`config.mk`:
```
export PLATFORM = asap7
export DESIGN_NAME = nios2_qsys_div_cell
export DESIGN_NICKNAME = d
export VERILOG_FILES = /design/src/rtl/nios2_div_pkg.sv /design/src/rtl/nios2_div_step.sv /design/src/rtl/nios2_qsys_div_cell.sv
export SDC_FILE = /design/constraint.sdc
export NUM_CORES = 1
export LEC_CHECK = 0
export ABC_AREA = 1
export ABC_CLOCK_PERIOD_IN_PS = 490
export BUFFER_PORTS_ARGS = -buffer_cell BUFx2_ASAP7_75t_R
export CAP_MARGIN = 0
export CORE_MARGIN = 1
export CORE_UTILIZATION = 41
export CORNER = TC
export DETAILED_ROUTE_END_ITERATION = 8
export PLACE_DENSITY = 0.59
export RECOVER_POWER = 50
export SYNTH_ARGS = -nofsm -noshare
export SYNTH_HDL_FRONTEND = slang
export SYNTH_SLANG_ARGS = --single-unit
```
`constraint.sdc`:
```
# times in ps, capacitances in fF
create_clock -name clk -period 490 [get_ports clk]
set_clock_uncertainty 15 [all_clocks]
set_input_delay 98 -clock clk [delete_from_list [all_inputs] [get_ports clk]]
set_output_delay 98 -clock clk [all_outputs]
set_load 0.5 [all_outputs]
```
`src/rtl/nios2_div_pkg.sv`:
```
// Shared types and constants for the Nios II iterative divide cell.
package nios2_div_pkg;

    localparam int WIDTH_DEF = 32;
    localparam logic [WIDTH_DEF-1:0] INT_MIN = {1'b1, {(WIDTH_DEF-1){1'b0}}};

    typedef enum logic [1:0] {
        ST_IDLE = 2'd0,
        ST_CALC = 2'd1,
        ST_FIX  = 2'd2,
        ST_DONE = 2'd3
    } div_state_e;

    typedef struct packed {
        logic neg_quo;
        logic neg_rem;
        logic rem_sel;
        logic div_zero;
        logic overflow;
    } div_flags_t;

endpackage

```
`src/rtl/nios2_div_step.sv`:
```
// One restoring-division step: shift {rem,quo} left, subtract the divisor if it fits.
module nios2_div_step #(
    parameter int WIDTH = 32
) (
    input  logic [WIDTH-1:0] rem_i,
    input  logic [WIDTH-1:0] quo_i,
    input  logic [WIDTH-1:0] div_i,
    output logic [WIDTH-1:0] rem_o,
    output logic [WIDTH-1:0] quo_o
);

    logic [WIDTH:0] shifted;
    logic [WIDTH:0] trial;
    logic           fits;
    logic           unused_trial_msb;

    // A successful trial is always below the divisor, so its top bit is zero.
    assign shifted          = {rem_i, quo_i[WIDTH-1]};
    assign trial            = shifted - {1'b0, div_i};
    assign fits             = (shifted >= {1'b0, div_i});
    assign unused_trial_msb = trial[WIDTH];

    always_comb begin
        if (fits) begin
            rem_o = trial[WIDTH-1:0];
            quo_o = {quo_i[WIDTH-2:0], 1'b1};
        end else begin
            rem_o = shifted[WIDTH-1:0];
            quo_o = {quo_i[WIDTH-2:0], 1'b0};
        end
    end

endmodule

```
`src/rtl/nios2_qsys_div_cell.sv`:
```
// Multi-cycle signed/unsigned integer divider with fixed latency WIDTH+2 from start to done.
module nios2_qsys_div_cell
    import nios2_div_pkg::*;
#(
    parameter int WIDTH = WIDTH_DEF,
    parameter int CNT_W = 6
) (
    input  logic             clk,
    input  logic             reset_n,
    input  logic             E_div_start,
    input  logic             E_ctrl_div_signed,
    input  logic             E_ctrl_div_rem,
    input  logic [WIDTH-1:0] E_src1_div_cell,
    input  logic [WIDTH-1:0] E_src2_div_cell,
    input  logic             W_div_cancel,
    output logic             div_busy,
    output logic             A_div_cell_done,
    output logic [WIDTH-1:0] A_div_cell_result
);

    localparam logic [WIDTH-1:0] INT_MIN_W = {1'b1, {(WIDTH-1){1'b0}}};

    div_state_e       state_q, state_d;
    logic [CNT_W-1:0] cnt_q, cnt_d;
    logic [WIDTH-1:0] rem_q, rem_d;
    logic [WIDTH-1:0] quo_q, quo_d;
    logic [WIDTH-1:0] div_q, div_d;
    div_flags_t       flags_q, flags_d;
    logic [WIDTH-1:0] result_q, result_d;

    logic [WIDTH-1:0] step_rem, step_quo;
    logic             src1_neg, src2_neg;
    logic [WIDTH-1:0] src1_mag, src2_mag;
    logic [WIDTH-1:0] quo_fix, rem_fix;

    assign src1_neg = E_ctrl_div_signed & E_src1_div_cell[WIDTH-1];
    assign src2_neg = E_ctrl_div_signed & E_src2_div_cell[WIDTH-1];
    assign src1_mag = src1_neg ? -E_src1_div_cell : E_src1_div_cell;
    assign src2_mag = src2_neg ? -E_src2_div_cell : E_src2_div_cell;

    nios2_div_step #(.WIDTH(WIDTH)) u_step (
        .rem_i (rem_q),
        .quo_i (quo_q),
        .div_i (div_q),
        .rem_o (step_rem),
        .quo_o (step_quo)
    );

    // With a zero divisor the restoring loop leaves |src1| in rem, so the dividend
    // sign fix reproduces the original src1 exactly; only the quotient is forced.
    always_comb begin
        quo_fix = flags_q.neg_quo ? -quo_q : quo_q;
        rem_fix = flags_q.neg_rem ? -rem_q : rem_q;
        if (flags_q.div_zero) begin
            quo_fix = '1;
        end
        if (flags_q.overflow) begin
            quo_fix = INT_MIN_W;
            rem_fix = '0;
        end
    end

    // NOTE: every output of this block gets a default first, so no path can infer a latch.
    always_comb begin
        state_d  = state_q;
        cnt_d    = cnt_q;
        rem_d    = rem_q;
        quo_d    = quo_q;
        div_d    = div_q;
        flags_d  = flags_q;
        result_d = result_q;

        unique case (state_q)
            ST_IDLE: begin
                if (E_div_start && !W_div_cancel) begin
                    state_d          = ST_CALC;
                    cnt_d            = CNT_W'(WIDTH);
                    rem_d            = '0;
                    quo_d            = src1_mag;
                    div_d            = src2_mag;
                    flags_d.neg_quo  = src1_neg ^ src2_neg;
                    flags_d.neg_rem  = src1_neg;
                    flags_d.rem_sel  = E_ctrl_div_rem;
                    flags_d.div_zero = (E_src2_div_cell == '0);
                    flags_d.overflow = E_ctrl_div_signed
                                     && (E_src1_div_cell == INT_MIN_W)
                                     && (E_src2_div_cell == '1);
                end
            end
            ST_CALC: begin
                rem_d = step_rem;
                quo_d = step_quo;
                cnt_d = cnt_q - CNT_W'(1);
                if (cnt_q == CNT_W'(1)) begin
                    state_d = ST_FIX;
                end
            end
            ST_FIX: begin
                state_d  = ST_DONE;
                result_d = flags_q.rem_sel ? rem_fix : quo_fix;
            end
            ST_DONE: begin
                state_d = ST_IDLE;
            end
            default: begin
                state_d = ST_IDLE;
            end
        endcase

        if (W_div_cancel && (state_q != ST_IDLE)) begin
            state_d  = ST_IDLE;
            cnt_d    = '0;
            result_d = result_q;
        end
    end

    // NOTE: sequential state uses non-blocking assignments so all registers update together.
    always_ff @(posedge clk or negedge reset_n) begin
        if (!reset_n) begin
            state_q  <= ST_IDLE;
            cnt_q    <= '0;
            rem_q    <= '0;
            quo_q    <= '0;
            div_q    <= '0;
            flags_q  <= '0;
            result_q <= '0;
        end else begin
            state_q  <= state_d;
            cnt_q    <= cnt_d;
            rem_q    <= rem_d;
            quo_q    <= quo_d;
            div_q    <= div_d;
            flags_q  <= flags_d;
            result_q <= result_d;
        end
    end

    assign div_busy          = (state_q == ST_CALC) || (state_q == ST_FIX);
    assign A_div_cell_done   = (state_q == ST_DONE);
    assign A_div_cell_result = result_q;

    // The core stalls on div_busy, so a start seen while busy is a pipeline bug.
    assert property (@(posedge clk) disable iff (!reset_n) !(E_div_start && div_busy))
        else $error("div cell: start issued while busy");

endmodule
```
; ---- After elaboration in Yosys (flattened, before gate mapping)
; Index checks and enable logic that the tools add are counted.
; W data, S select, Z words.
[word_totals]
register_bits = 141
in_bits = 70
word_cells = 68
out_inout_bits = 34
[classes]
bitwise = 4
n_mux = 21
reduce_logical = 16
addsub = 6
eq_ne = 9
n_lt_le_gt_ge = 1
[ops]
columns = operator, n
row1 = $mux W32, 11
row2 = $neg A32 Y32, 4
row3 = $pmux W32 S2, 2
row4 = $eq A32 B32 Y1 const B, 2
row5 = $ge A33 B32 Y1, 1
row6 = $logic_not A32 Y1, 1
row7 = $sub A32 B32 Y32, 1
row8 = $mux W6, 2
row9 = $pmux W6 S2, 1
row10 = $reduce_and A2 Y1, 5
row11 = $pmux W2 S4, 1
row12 = $eq A6 B1 Y1 const B, 1
row13 = $mux W2, 3
row14 = $ne A3 B3 Y1 const B, 2
row15 = $sub A6 B1 Y6 const B, 1
row16 = $eq A2 B2 Y1 const B, 2
row17 = $logic_and A1 B1 Y1, 4
row18 = $reduce_bool A2 Y1, 2
row19 = $reduce_bool A3 Y1, 1
row20 = $and A1 B1 Y1, 2
row21 = $eq A2 B1 Y1 const B, 1
row22 = $logic_not A2 Y1, 1
row23 = $ne A2 B2 Y1 const B, 1
row24 = $logic_not A1 Y1, 1
row25 = 4 further kinds, 4

; ---- Logic depth before layout (Yosys ltp)
; Gate-level depths: netlist (run 1).
[depth]
ltp_word = 5
mapped_depth = 15
mapped_depth_nobuf = 13

; ---- By module
; A second synthesis (run 1) with hierarchy kept.
[unflattened]
cells_unflattened = 2047
hier_area_um2 = 233.586
[modules_own_cells]
columns = module, area_each_um2, instances, seq_area_each_um2, cells_each
row1 = nios2_qsys_div_cell, 163.894, 1, 53.450, 1338
row2 = nios2_div_step, 69.692, 1, 0.000, 709

; ---- Worst setup path before layout (run 1)
; No wires, ideal clock.
[synth_path]
path_type = input-to-reg
from = in E_src2_div_cell[1]
to = reg div_q[28]
stages = 9
required_time_ps = 446.6
slack_ps = 113.1
arrival_ps = 333.5
setup_time_ps = 28.4
n_path_buf = 0
path_cell_list = NOR2x1 NAND3x1 NOR3x1 NAND3x1 NOR3x1 NAND3x1 OAI21x1 XOR2x2 OAI21x1
[synth_via]
elab_chain_cells = 2
[synth_lines]
columns = element, line
row1 = from (decl), nios2_qsys_div_cell.sv:14  ; input logic [WIDTH-1:0] E_src2_div_cell,
row2 = $neg A32 Y32, nios2_qsys_div_cell.sv:39  ; assign src2_mag = src2_neg ? -E_src2_div_cell : E_src2_div_cell;
row3 = $mux W32, nios2_qsys_div_cell.sv:39
row4 = to (signal assigned), nios2_qsys_div_cell.sv:132  ; div_q <= div_d;
row5 = to (decl), nios2_qsys_div_cell.sv:27  ; logic [WIDTH-1:0] div_q, div_d;
; Every way passes these cells.
; A chain may end at the register's enable or synchronous reset.

; ---- Worst setup path after layout (run 1)
[layout_path]
from = reg rem_q[14]
to = reg rem_q[22]
[layout_via]
elab_chain_cells = 3
word_cells_on_any_way = 4
cone_classes = add/sub (1) / order compare (1) / mux (2)
[layout_lines]
columns = element, line
row1 = from (decl), nios2_qsys_div_cell.sv:25  ; logic [WIDTH-1:0] rem_q, rem_d;
row2 = from (signal assigned), nios2_qsys_div_cell.sv:130  ; rem_q <= rem_d;
row3 = $sub A32 B32 Y32 or $ge A33 B32 Y1 (tied branches), "nios2_div_step.sv:19, nios2_div_step.sv:20"
row4 = $mux W32 *, nios2_div_step.sv:24  ; if (fits) begin
row5 = $pmux W32 S2 *, nios2_qsys_div_cell.sv:73  ; unique case (state_q)
; Mark *: on every way between the ends. The rest lies on a longest branch, timed or not.

==> out/metrics.json, run 1 <==
{
  "cts_tree": "done",
  "diodes": 0,
  "die_area_um2": 585.9,
  "post-route-min-period_ps": 445.3,
  "maximum_fanout_count_along_the_critical_path": 24,
  "layout.cells.most_common": "INVx1_ASAP7_75t_R",
  "clk_path_buf_depth": 2,
  "place_hpwl_um": 4244,
  "final_cells": 2094,
  "layout_common_cells": "INVx1_ASAP7_75t_R, OAI21x1_ASAP7_75t_R, NAND2x1_ASAP7_75t_R, AO21x1_ASAP7_75t_R, NOR2x1_ASAP7_75t_R",
  "firstDrtPassIters": 3,
  "placed_area_um2": 217.8,
  "maxSlewHeadroom_pct": 9.499,
  "m3_wl_um": 2434,
  "max_clock_freq_mhz": 2246,
  "reg_clk_slew_reported_paths_ps": 13,
  "share_of_post_route_cells_with_drive_strength_above_1_pct": 24.12,
  "grt.overflow.total": 0,
  "min_period_over_period_pct": 90.87,
  "number_of_instances_resized_during_post_cts_repair": 0,
  "route.m4.wl_um": 448,
  "tightestPinTransition_ps": 289.6,
  "dieWidth_um": 24.21,
  "cts.root.buffer_cell": "BUFx8_ASAP7_75t_R",
  "maximum_number_of_pins_on_one_net_before_global_route_repair": 63,
  "setup_violations": 0,
  "timing.critical_path.required_ps": 532,
  "yosysUniqueCellTypes": 42,
  "timing.max_cap.violations": 0,
  "hold_ws_ps": 24.65,
  "end_kind": "register",
  "cts.htree.levels": 4,
  "placement_rows": 81,
  "pwr_density_cell_nw_per_um2": 17280,
  "post_cts_hold_buffer_count": 0,
  "seq_area_frac_synth_pct": 26.44,
  "cts_post_setup_buffers_inserted": 0,
  "syn_avg_cell_area_um2": 0.1194,
  "report.power.total_mw": 3.887,
  "clk_latency_ps": 82,
  "design.final.nets": 1991,
  "power.leakage_nw": 153.6,
  "grt_setup_unrepaired": "no",
  "initial_core_util_pct": 41.76,
  "ffs_latches_synth": 141,
  "via_count": 15595,
  "floorplan.core_area_um2": 484.2,
  "fp.dieH_um": 24.21,
  "wl_per_cell_um": 2.478,
  "drc": 0,
  "netlist_instances": 1694,
  "hold_violations": 0,
  "area_delta_synth_final_pct": 11.25,
  "initialDrtViolationCount": 300,
  "io_pins": 104,
  "numClockSinks": 141,
  "dpl_cells": 2063,
  "cp_data_arrival_time_ps": 488,
  "final_design_area_no_fill_um2": 224.9,
  "count_of_warnings_emitted_by_yosys": 1,
  "gp_congestion": 0.6144,
  "globalRouteTotalUtil_pct": 10.74,
  "vias_per_cell": 7.447,
  "vias_in_the_first_global_route": 13699,
  "setup.worst_path.start_class": "register",
  "grt_pass1_wl_um": 7847,
  "antenna_left": 0,
  "routed_wirelength_um": 5188,
  "timing_max_transition_violations_final": 0,
  "cts_inserted_buffers": 17,
  "critPathKind": "register to register",
  "vdd.ir_drop.worst_v": 0.005034,
  "m2Wirelength_um": 2194,
  "port-buffer-count": 103,
  "syn-cell-area_um2": 202.2,
  "hold_class": "input port to register",
  "setup_tns_ps": 0,
  "run_status": "complete, no violations"
}
[metrics by stage]
step | worst slack (ps) | util (%)
2_1_floorplan | 113.1 | -
3_3_place_gp | 54.72 | 44.99
3_5_place_dp | 51.42 | 44.99
4_1_cts | 51.87 | 46.49
5_1_grt | 30.47 | 46.45
6_report | 44.74 | 46.45
[Yosys cell counts]
cell type                count  area [um^2]
INVx1_ASAP7_75t_R          235        10.28
OAI21x1_ASAP7_75t_R        190        22.16
NAND2x1_ASAP7_75t_R        175        15.31
AO21x1_ASAP7_75t_R         152        13.30
NOR2x1_ASAP7_75t_R         146        12.77
DFFASRHQNx1_ASAP7_75t_R    141        53.45
AND2x2_ASAP7_75t_R         100        8.748
AOI21x1_ASAP7_75t_R         93        10.85
XOR2x2_ASAP7_75t_R          75        12.03
AND3x1_ASAP7_75t_R          59        5.161
BUFx2_ASAP7_75t_R           51        3.718
OA21x2_ASAP7_75t_R          43        4.389
XNOR2x2_ASAP7_75t_R         43        6.896
OR3x1_ASAP7_75t_R           37        3.237
OAI22x1_ASAP7_75t_R         21        3.062
NAND3x1_ASAP7_75t_R         16        2.566
AND4x1_ASAP7_75t_R          13        1.327
AO32x1_ASAP7_75t_R          11        1.283
NOR2x2_ASAP7_75t_R           9        1.312
AND5x1_ASAP7_75t_R           8       0.9331
BUFx3_ASAP7_75t_R            8       0.6998
NOR3x1_ASAP7_75t_R           8        1.283
AO21x2_ASAP7_75t_R           6       0.6124
AOI22x1_ASAP7_75t_R          6       0.8748
INVx2_ASAP7_75t_R            6       0.3499
BUFx6f_ASAP7_75t_R           5       0.7290
OR2x2_ASAP7_75t_R            5       0.4374
OR4x1_ASAP7_75t_R            5       0.5103
AO22x1_ASAP7_75t_R           4       0.5249
NAND2x2_ASAP7_75t_R          4       0.5832
XNOR2x1_ASAP7_75t_R          3       0.5249
BUFx12f_ASAP7_75t_R          2       0.5249
BUFx4f_ASAP7_75t_R           2       0.2333
BUFx5_ASAP7_75t_R            2       0.2333
MAJx2_ASAP7_75t_R            2       0.2624
OA211x2_ASAP7_75t_R          2       0.2333
AND2x4_ASAP7_75t_R           1       0.1458
FAx1_ASAP7_75t_R             1       0.2041
INVx5_ASAP7_75t_R            1       0.1021
OR5x1_ASAP7_75t_R            1       0.1166
TIEHIx1_ASAP7_75t_R          1      0.04374
XOR2x1_ASAP7_75t_R           1       0.1750
[cell families after synthesis]
logic type	after synthesis	synth area share, %
fa+ha+maj	3	0.2308
xor+xnor	122	9.706
other cells	1	0.02163
buf+inv	312	8.344
simple gates	587	26.93
flops	141	26.44
compound gates	528	28.33
[flip-flops by register name, summed over array words and instances, names as in the netlist]
signal	flops
A_div_cell_result	32
quo_q	32
state_q	2
div_q	32
rem_q	32
cnt_q	6
flags_q	5
[per-layer routing]
metal  track usage, %  up-vias  part of all wire [%]
M7                  0        -                     0
M6                  0        0                     0
M5              2.155        0                   2.1
M4              2.575       82                   8.6
M3              20.54      834                    47
M2              27.30     8829                    42
M1                  -     5850                     -
[worst paths after layout]
path,depth (start not counted),slack (ps),end,startpoint
max,12,45,rem_q[22],rem_q[14]
min,2,25,flags_q[2],E_ctrl_div_rem
max reg2reg,12,45,rem_q[22],rem_q[14]
min reg2reg,1,43,A_div_cell_result[12],A_div_cell_result[12]
max in group asynchronous,2,193,A_div_cell_result[11],reset_n
min in group asynchronous,1,57,div_q[21],reset_n
[worst max-delay path: stages (launching register included)]
cell and delay [ps]:
DFFASRHQNx1_ASAP7_75t_R 87, XOR2x2_ASAP7_75t_R 58, NOR2x1_ASAP7_75t_R 22, INVx2_ASAP7_75t_R 16
NOR2x2_ASAP7_75t_R 17, NAND2x2_ASAP7_75t_R 16, NOR2x1_ASAP7_75t_R 15, AND3x1_ASAP7_75t_R 20
AOI21x1_ASAP7_75t_R 17, NAND2x2_ASAP7_75t_R 29, INVx5_ASAP7_75t_R 42, NOR2x1_ASAP7_75t_R 29
OAI21x1_ASAP7_75t_R 17
[where the power goes]
part | leakage (nW) | internal, mW | switching (mW)
registers | 23.6 | 0.559 | 0.219
logic | 120 | 1.14 | 1.54
clock network | 10.4 | 0.262 | 0.170
total | 154 | 1.96 | 1.93
[layout make-up]
| class | count | area (um^2) |
|---|---|---|
| fill | 2660 | 259.3 |
| multi-input combinational | 1240 | 131.8 |
| sequential | 141 | 53.45 |
| timing repair buffer | 137 | 10.75 |
| inverter | 242 | 10.75 |
| tie | 141 | 6.167 |
| clock buffer | 20 | 5.832 |
| tap | 162 | 4.724 |
| clock inverter | 11 | 1.443 |
Note: power is estimated with default switching activity, not from simulation.
==> inputs of run 2 (changes only) <==
- ABC_CLOCK_PERIOD_IN_PS: 490 -> 460
- clock period: 490 -> 460 ps (I/O delays scaled with it)
==> run 2 against run 1 <==
Global-route usage up 0.087 points; die area unchanged; worst setup slack worse by 5.7 ps; count of clock-buffer cells in the layout unchanged; final area up 1.1%; largest cell class unchanged; largest power group unchanged.
==> out/metrics.json, run 2 (synthesis gave the netlist of run 1 again) <==
{
  "timing.critical_path.required": {"value": 503, "unit": "ps", "change": "was 532 ps"},
  "grt_pass1_wl": {"value": 7902, "unit": "um", "change": "was 7847 um"},
  "routed_wirelength": {"value": 5230, "unit": "um", "change": "was 5188 um"},
  "reg_clk_slew_reported_paths": {"value": 14, "unit": "ps", "change": "was 13 ps"},
  "run_status": {"value": "complete, no violations", "change": "unchanged"},
  "drc": {"value": 0, "change": "unchanged"},
  "critPathKind": {"value": "register to register", "change": "unchanged"},
  "diodes": {"value": 0, "change": "unchanged"},
  "hold_class": {"value": "input port to register", "change": "unchanged"},
  "place_hpwl": {"value": 4327, "unit": "um", "change": "was 4244 um"},
  "floorplan.core_area": {"value": 484.2, "unit": "um^2", "change": "unchanged"},
  "cts.root.buffer_cell": {"value": "BUFx8_ASAP7_75t_R", "change": "unchanged"},
  "antenna_left": {"value": 0, "change": "unchanged"},
  "design.final.nets": {"value": 2010, "change": "was 1991"},
  "area_delta_synth_final": {"value": 12.43, "unit": "%", "change": "was 11.25%"},
  "pwr_density_cell": {"value": 18440, "unit": "nW/um^2", "change": "was 17280 nW/um^2"},
  "critical_path.n_buffers_inverters": {"value": 1, "change": "was 2"},
  "maximum_fanout_count_along_the_critical_path": {"value": 22, "change": "was 24"},
  "cp_data_arrival_time": {"value": 464, "unit": "ps", "change": "was 488 ps"},
  "post_cts_hold_buffer_count": {"value": 0, "change": "unchanged"},
  "setup.worst_path.start_class": {"value": "register", "change": "unchanged"},
  "end_kind": {"value": "register", "change": "unchanged"},
  "setup_tns": {"value": 0, "unit": "ps", "change": "unchanged"},
  "power.net_switching": {"value": 2.076, "unit": "mW", "change": "was 1.929 mW"},
  "die_area": {"value": 585.9, "unit": "um^2", "change": "unchanged"},
  "port-buffer-count": {"value": 103, "change": "unchanged"},
  "preCtsSetupSlack": {"value": 33.42, "unit": "ps", "change": "was 51.42 ps"},
  "globalRouteTotalUtil": {"value": 10.83, "unit": "%", "change": "was 10.74%"},
  "firstDrtPassIters": {"value": 4, "change": "was 3"},
  "nFillCells": {"value": 2633, "change": "was 2660"},
  "wl_per_cell": {"value": 2.474, "unit": "um", "change": "was 2.478 um"},
  "maximum_number_of_pins_on_one_net_before_global_route_repair": {"value": 63, "change": "unchanged"},
  "numClockSinks": {"value": 141, "change": "unchanged"},
  "critical_path.max_stage_delay": {"value": 78, "unit": "ps", "change": "was 87 ps"},
  "timing.max_cap.violations": {"value": 0, "change": "unchanged"},
  "clk_latency": {"value": 83, "unit": "ps", "change": "was 82 ps"},
  "layout.cells.most_common": {"value": "INVx1_ASAP7_75t_R", "change": "unchanged"},
  "cts.htree.levels": {"value": 4, "change": "unchanged"},
  "fp.dieH": {"value": 24.21, "unit": "um", "change": "unchanged"},
  "share_of_post_route_cells_with_drive_strength_above_1": {"value": 24.90, "unit": "%", "change": "was 24.12%"},
  "tightestPinTransition": {"value": 253.4, "unit": "ps", "change": "was 289.6 ps"},
  "timing_max_transition_violations_final": {"value": 0, "change": "unchanged"},
  "seq_power_share": {"value": 19.5, "unit": "%", "change": "was 20.0%"},
  "hold_ws": {"value": 17.61, "unit": "ps", "change": "was 24.65 ps"},
  "min_period_over_period": {"value": 91.52, "unit": "%", "change": "was 90.87%"},
  "critical_path.cell_chain": {"value": "XNOR2x2 -> NAND2x1 -> NOR2x1 -> AND2x4 -> NAND2x1 -> AOI21x1 -> OAI21x1 -> NAND2x2 -> BUFx6f -> NOR2x2 -> NAND2x1 -> NAND2x1", "change": "was XOR2x2 -> NOR2x1 -> INVx2 -> NOR2x2 -> NAND2x2 -> NOR2x1 -> AND3x1 -> AOI21x1 -> NAND2x2 -> INVx5 -> NOR2x1 -> OAI21x1"},
  "cts_post_setup_buffers_inserted": {"value": 0, "change": "unchanged"},
  "max_clock_freq": {"value": 2375, "unit": "MHz", "change": "was 2246 MHz"},
  "critical-path-top-cell-by-count": {"value": "NAND2x1_ASAP7_75t_R", "change": "was NOR2x1_ASAP7_75t_R"},
  "critical-path-top-delay-family": {"value": "simple AND/OR/NAND/NOR gates", "change": "unchanged"},
  "setup_violations": {"value": 0, "change": "unchanged"},
  "power.clock.fraction": {"value": 11.4, "unit": "%", "change": "was 11.1%"},
  "initialDrtViolationCount": {"value": 256, "change": "was 300"},
  "finalCoreUtilization": {"value": 46.94, "unit": "%", "change": "was 46.45%"},
  "vias_per_cell": {"value": 7.382, "change": "was 7.447"},
  "report.power.total": {"value": 4.192, "unit": "mW", "change": "was 3.887 mW"},
  "gp_congestion": {"value": 0.6346, "change": "was 0.6144"},
  "placed_area": {"value": 219.7, "unit": "um^2", "change": "was 217.8 um^2"},
  "power.leakage": {"value": 156.9, "unit": "nW", "change": "was 153.6 nW"},
  "worst_slack": {"value": 39.02, "unit": "ps", "change": "was 44.74 ps"},
  "layout_common_cells": {"value": "INVx1_ASAP7_75t_R, OAI21x1_ASAP7_75t_R, NAND2x1_ASAP7_75t_R, AO21x1_ASAP7_75t_R, NOR2x1_ASAP7_75t_R", "change": "unchanged"},
  "placement_rows": {"value": 81, "change": "unchanged"},
  "final_design_area_no_fill": {"value": 227.3, "unit": "um^2", "change": "was 224.9 um^2"},
  "ff2ff_setup_slack": {"value": 39, "unit": "ps", "change": "was 45 ps"},
  "io_pins": {"value": 104, "change": "unchanged"},
  "cts_tree": {"value": "done", "change": "unchanged"},
  "vdd.ir_drop.worst": {"value": 0.005765, "unit": "V", "change": "was 0.005034 V"},
  "via_count": {"value": 15605, "change": "was 15595"},
  "post-route-min-period": {"value": 421.0, "unit": "ps", "change": "was 445.3 ps"},
  "swShare": {"value": 49.52, "unit": "%", "change": "was 49.63%"},
  "p_int": {"value": 2.116, "unit": "mW", "change": "was 1.958 mW"},
  "p_comb_share": {"value": 69.2, "unit": "%", "change": "was 68.9%"},
  "final_cells": {"value": 2114, "change": "was 2094"},
  "maxSlewHeadroom": {"value": 20.82, "unit": "%", "change": "was 9.499%"},
  "dpl_cells": {"value": 2082, "change": "was 2063"},
  "hold_violations": {"value": 0, "change": "unchanged"},
  "clk_path_buf_depth": {"value": 2, "change": "unchanged"},
  "grt.overflow.total": {"value": 0, "change": "unchanged"},
  "critPathSlowestCell": {"value": "DFFASRHQNx1_ASAP7_75t_R", "change": "unchanged"},
  "number_of_instances_resized_during_post_cts_repair": {"value": 0, "change": "unchanged"},
  "grt_setup_unrepaired": {"value": "no", "change": "unchanged"},
  "cts_inserted_buffers": {"value": 17, "change": "unchanged"},
  "vias_in_the_first_global_route": {"value": 13808, "change": "was 13699"},
  "dieWidth": {"value": 24.21, "unit": "um", "change": "unchanged"},
  "initial_core_util": {"value": 41.76, "unit": "%", "change": "unchanged"}
}
==> run 2: layout make-up <==
class	instances	area (um^2)	area share, %
Clock buffer	20	5.890	2.591
Multi-Input combinational cell	1240	131.8	57.99
Tap cell	162	4.724	2.078
Sequential cell	141	53.45	23.52
Clock inverter	12	1.866	0.8210
Tie cell	141	6.167	2.713
Inverter	242	10.75	4.727
Timing Repair Buffer	156	12.64	5.561
==> run 2: worst paths after layout <==
path | start | depth (start not counted) | end
worst max-delay path | rem_q[10] | 12 | rem_q[16]
worst min-delay path | E_ctrl_div_rem | 2 | flags_q[2]
worst max register to register | rem_q[10] | 12 | rem_q[16]
worst min register to register | A_div_cell_result[21] | 1 | A_div_cell_result[21]
max in group asynchronous | reset_n | 2 | quo_q[13]
min in group asynchronous | reset_n | 1 | div_q[25]
==> run 2: routing by layer <==
layer  global-route usage [%]  wire length (um)  share of wire [%]
M4                      2.383               428                8.2
M5                      2.010                95                1.8
M6                          0                 0                  0
M3                      20.73              2443                 47
M7                          0                 0                  0
M2                      27.85              2263                 43
==> run 2: power by group through the flow <==
stage	Sequential, mW	Clock (mW)	Combinational (mW)
3_3_place_gp	0.816	0	2.87
4_1_cts	0.810	0.480	2.90
6_report	0.816	0.477	2.90
5_1_grt	0.827	0.492	3.03
2_1_floorplan	0.748	0	2.55
3_5_place_dp	0.817	0	2.89
==> inputs of run 3 (changes only) <==
- CORE_ASPECT_RATIO: not set -> 0.5
==> run 3 against run 2 <==
Wire length unchanged; final area hardly changed; register-to-register slack improved by 10 ps; sequential share of layout area barely moved; critical path type unchanged; highest routed layer unchanged.
==> out/metrics.json, run 3 (synthesis gave the netlist of run 1 again) <==
{
  "run_status": {"value": "complete, no violations", "change": "unchanged"},
  "vias_per_cell": {"value": 7.464, "change": "was 7.382"},
  "dieWidth": {"value": 33.40, "unit": "um", "change": "was 24.21 um"},
  "number_of_instances_resized_during_post_cts_repair": {"value": 0, "change": "unchanged"},
  "initialDrtViolationCount": {"value": 315, "change": "was 256"},
  "setup.worst_path.start_class": {"value": "register", "change": "unchanged"},
  "cts.htree.levels": {"value": 4, "change": "unchanged"},
  "cts.root.buffer_cell": {"value": "BUFx8_ASAP7_75t_R", "change": "unchanged"},
  "critPathLaunch": {"value": "rem_q[0]", "change": "was rem_q[10]"},
  "die_area": {"value": 591.3, "unit": "um^2", "change": "was 585.9 um^2"},
  "critical-path-top-cell-by-count": {"value": "OAI21x1_ASAP7_75t_R", "change": "was NAND2x1_ASAP7_75t_R"},
  "design.final.nets": {"value": 2013, "change": "was 2010"},
  "cp_data_arrival_time": {"value": 454, "unit": "ps", "change": "was 464 ps"},
  "area_delta_synth_final": {"value": 12.35, "unit": "%", "change": "was 12.43%"},
  "pwr_density_cell": {"value": 18430, "unit": "nW/um^2", "change": "was 18440 nW/um^2"},
  "ff_latch_area": {"value": 53.45, "unit": "um^2", "change": "unchanged"},
  "timing.rr.end": {"value": "rem_q[10]", "change": "was rem_q[16]"},
  "reg_clk_slew_reported_paths": {"value": 14, "unit": "ps", "change": "about the same"},
  "maximum_number_of_pins_on_one_net_before_global_route_repair": {"value": 63, "change": "unchanged"},
  "critical-path-top-delay-family": {"value": "compound AO/OA/AOI/OAI gates", "change": "was simple AND/OR/NAND/NOR gates"},
  "gp_congestion": {"value": 0.6067, "change": "was 0.6346"},
  "critical_path.n_buffers_inverters": {"value": 2, "change": "was 1"},
  "share_of_post_route_cells_with_drive_strength_above_1": {"value": 25.01, "unit": "%", "change": "was 24.90%"},
  "wl_per_cell": {"value": 2.493, "unit": "um", "change": "was 2.474 um"},
  "vdd.ir_drop.worst": {"value": 0.006200, "unit": "V", "change": "was 0.005765 V"},
  "clk_latency": {"value": 85, "unit": "ps", "change": "was 83 ps"},
  "vias_in_the_first_global_route": {"value": 13911, "change": "was 13808"},
  "cts_post_setup_buffers_inserted": {"value": 0, "change": "unchanged"},
  "multi_input_area": {"value": 131.8, "unit": "um^2", "change": "unchanged"},
  "critical_path.cell_chain": {"value": "INVx2 -> OA21x2 -> OAI21x1 -> OAI21x1 -> NAND2x1 -> AOI21x1 -> OAI21x1 -> NAND2x2 -> INVx5 -> NAND2x1 -> AO21x2", "change": "was XNOR2x2 -> NAND2x1 -> NOR2x1 -> AND2x4 -> NAND2x1 -> AOI21x1 -> OAI21x1 -> NAND2x2 -> BUFx6f -> NOR2x2 -> NAND2x1 -> NAND2x1"},
  "layout.cells.most_common": {"value": "INVx1_ASAP7_75t_R", "change": "unchanged"},
  "grt_pass1_wl": {"value": 7894, "unit": "um", "change": "was 7902 um"},
  "placement_rows": {"value": 57, "change": "was 81"},
  "initial_core_util": {"value": 41.87, "unit": "%", "change": "was 41.76%"},
  "hold_class": {"value": "input port to register", "change": "unchanged"},
  "cts_tree": {"value": "done", "change": "unchanged"},
  "nFillCells": {"value": 2688, "change": "was 2633"},
  "power.leakage": {"value": 156.6, "unit": "nW", "change": "was 156.9 nW"},
  "max_clock_freq": {"value": 2434, "unit": "MHz", "change": "was 2375 MHz"},
  "logic_depth_of_the_worst_path_buffers_included": {"value": 11, "change": "was 12"},
  "antenna_left": {"value": 0, "change": "unchanged"},
  "ff2ff_setup_slack": {"value": 49, "unit": "ps", "change": "was 39 ps"},
  "cts_inserted_buffers": {"value": 17, "change": "unchanged"},
  "end_kind": {"value": "register", "change": "unchanged"},
  "critPathKind": {"value": "register to register", "change": "unchanged"},
  "timing.max_cap.violations": {"value": 0, "change": "unchanged"},
  "timing_max_transition_violations_final": {"value": 0, "change": "unchanged"},
  "routed_wirelength": {"value": 5230, "unit": "um", "change": "unchanged"},
  "crit_path_end": {"value": "rem_q[10]", "change": "was rem_q[16]"},
  "firstDrtPassIters": {"value": 5, "change": "was 4"},
  "via_count": {"value": 15660, "change": "was 15605"},
  "fp.dieH": {"value": 17.70, "unit": "um", "change": "was 24.21 um"},
  "maximum_fanout_count_along_the_critical_path": {"value": 24, "change": "was 22"},
  "post-route-min-period": {"value": 410.8, "unit": "ps", "change": "was 421.0 ps"},
  "hold_ws": {"value": 17.24, "unit": "ps", "change": "was 17.61 ps"},
  "port-buffer-count": {"value": 103, "change": "unchanged"},
  "min_period_over_period": {"value": 89.31, "unit": "%", "change": "was 91.52%"},
  "floorplan.core_area": {"value": 482.8, "unit": "um^2", "change": "was 484.2 um^2"},
  "timing.critical_path.required": {"value": 504, "unit": "ps", "change": "was 503 ps"},
  "place_hpwl": {"value": 4273, "unit": "um", "change": "was 4327 um"},
  "layout_common_cells": {"value": "INVx1_ASAP7_75t_R, OAI21x1_ASAP7_75t_R, NAND2x1_ASAP7_75t_R, AO21x1_ASAP7_75t_R, NOR2x1_ASAP7_75t_R", "change": "unchanged"},
  "setup_violations": {"value": 0, "change": "unchanged"},
  "report.power.total": {"value": 4.187, "unit": "mW", "change": "was 4.192 mW"},
  "numClockSinks": {"value": 141, "change": "unchanged"},
  "grt_setup_unrepaired": {"value": "no", "change": "unchanged"},
  "rr_worst_depth": {"value": 11, "change": "was 12"},
  "grt.overflow.total": {"value": 0, "change": "unchanged"},
  "maxSlewHeadroom": {"value": 5.607, "unit": "%", "change": "was 20.82%"},
  "reg2reg_from": {"value": "rem_q[0]", "change": "was rem_q[10]"},
  "hold_violations": {"value": 0, "change": "unchanged"},
  "setup_tns": {"value": 0, "unit": "ps", "change": "unchanged"},
  "clk_path_buf_depth": {"value": 2, "change": "unchanged"},
  "globalRouteTotalUtil": {"value": 10.66, "unit": "%", "change": "was 10.83%"},
  "drc": {"value": 0, "change": "unchanged"},
  "critical_path.max_stage_delay": {"value": 90, "unit": "ps", "change": "was 78 ps"},
  "critPathSlowestCell": {"value": "DFFASRHQNx1_ASAP7_75t_R", "change": "unchanged"},
  "tightestPinTransition": {"value": 302.1, "unit": "ps", "change": "was 253.4 ps"},
  "diodes": {"value": 0, "change": "unchanged"},
  "io_pins": {"value": 104, "change": "unchanged"}
}
==> run 3: cell count changes in the layout (fill, tap and decap cells not counted), sizes merged <==
cell and delta:
BUF +1, CKINVDC +2
==> run 3: timing repair <==
item,4_1_cts,5_1_grt
hold endpoints to repair,0,5
hold buffers,0,1
endpoints found under the setup margin,0,0
==> run 3: layout make-up <==
type	instances	share of cell area, %
Sequential cell	141	23.53
Timing Repair Buffer	159	5.591
Clock buffer	18	2.414
Inverter	242	4.731
Multi-Input combinational cell	1240	58.03
Tie cell	141	2.715
Tap cell	143	1.836
Clock inverter	14	1.149
==> run 3: power by group <==
group	leakage [nW]	internal (mW)	switching, mW
clock	10.6	0.273	0.204
combinational	122	1.23	1.68
sequential	23.6	0.595	0.198
total	157	2.10	2.08
==> run 3: how the worst min path moves through the flow <==
stage / from / to / slack, ps / depth (start not counted)
6_report: E_ctrl_div_rem / flags_q[2] / 17 / 2
3_5_place_dp: A_div_cell_result[21] / A_div_cell_result[21] / 42 / 1
5_1_grt: E_ctrl_div_rem / flags_q[2] / 15 / 2
3_3_place_gp: A_div_cell_result[21] / A_div_cell_result[21] / 42 / 1
4_1_cts: reset_n / cnt_q[3] / 3 / 1
2_1_floorplan: A_div_cell_result[21] / A_div_cell_result[21] / 40 / 1
==> run 3: routing by layer <==
| metal | wire length, um | vias up | GRT usage, % | share of wire (%) |
|---|---|---|---|---|
| M6 | 0 | 0 | 0 | 0 |
| M7 | 0 | - | 0 | 0 |
| M1 | - | 5895 | - | - |
| M5 | 98 | 0 | 1.777 | 1.9 |
| M4 | 396 | 112 | 2.393 | 7.6 |
| M2 | 2263 | 8907 | 27.44 | 43 |
| M3 | 2471 | 746 | 20.46 | 47 |
==> run 3: metrics by stage <==
step / instance area (um^2) / utilization, % / setup slack [ps] / cells
2_1_floorplan: 208.3 / - / 89.08 / 1834
3_3_place_gp: 219.3 / 45.41 / 40.52 / 2065
3_5_place_dp: 219.3 / 45.41 / 37.05 / 2065
4_1_cts: 227.4 / 47.09 / 58.03 / 2097
5_1_grt: 227.1 / 47.04 / 37.55 / 2098
6_report: 227.1 / 47.04 / 49.16 / 2098
==> run 3: worst register-to-register path, stage delays in order, from the launching register on <==
cell and delay (ps):
DFFASRHQNx1_ASAP7_75t_R 90, INVx2_ASAP7_75t_R 31, OA21x2_ASAP7_75t_R 28, OAI21x1_ASAP7_75t_R 18, OAI21x1_ASAP7_75t_R 28, NAND2x1_ASAP7_75t_R 21, AOI21x1_ASAP7_75t_R 24, OAI21x1_ASAP7_75t_R 18
NAND2x2_ASAP7_75t_R 23, INVx5_ASAP7_75t_R 28, NAND2x1_ASAP7_75t_R 40, AO21x2_ASAP7_75t_R 24
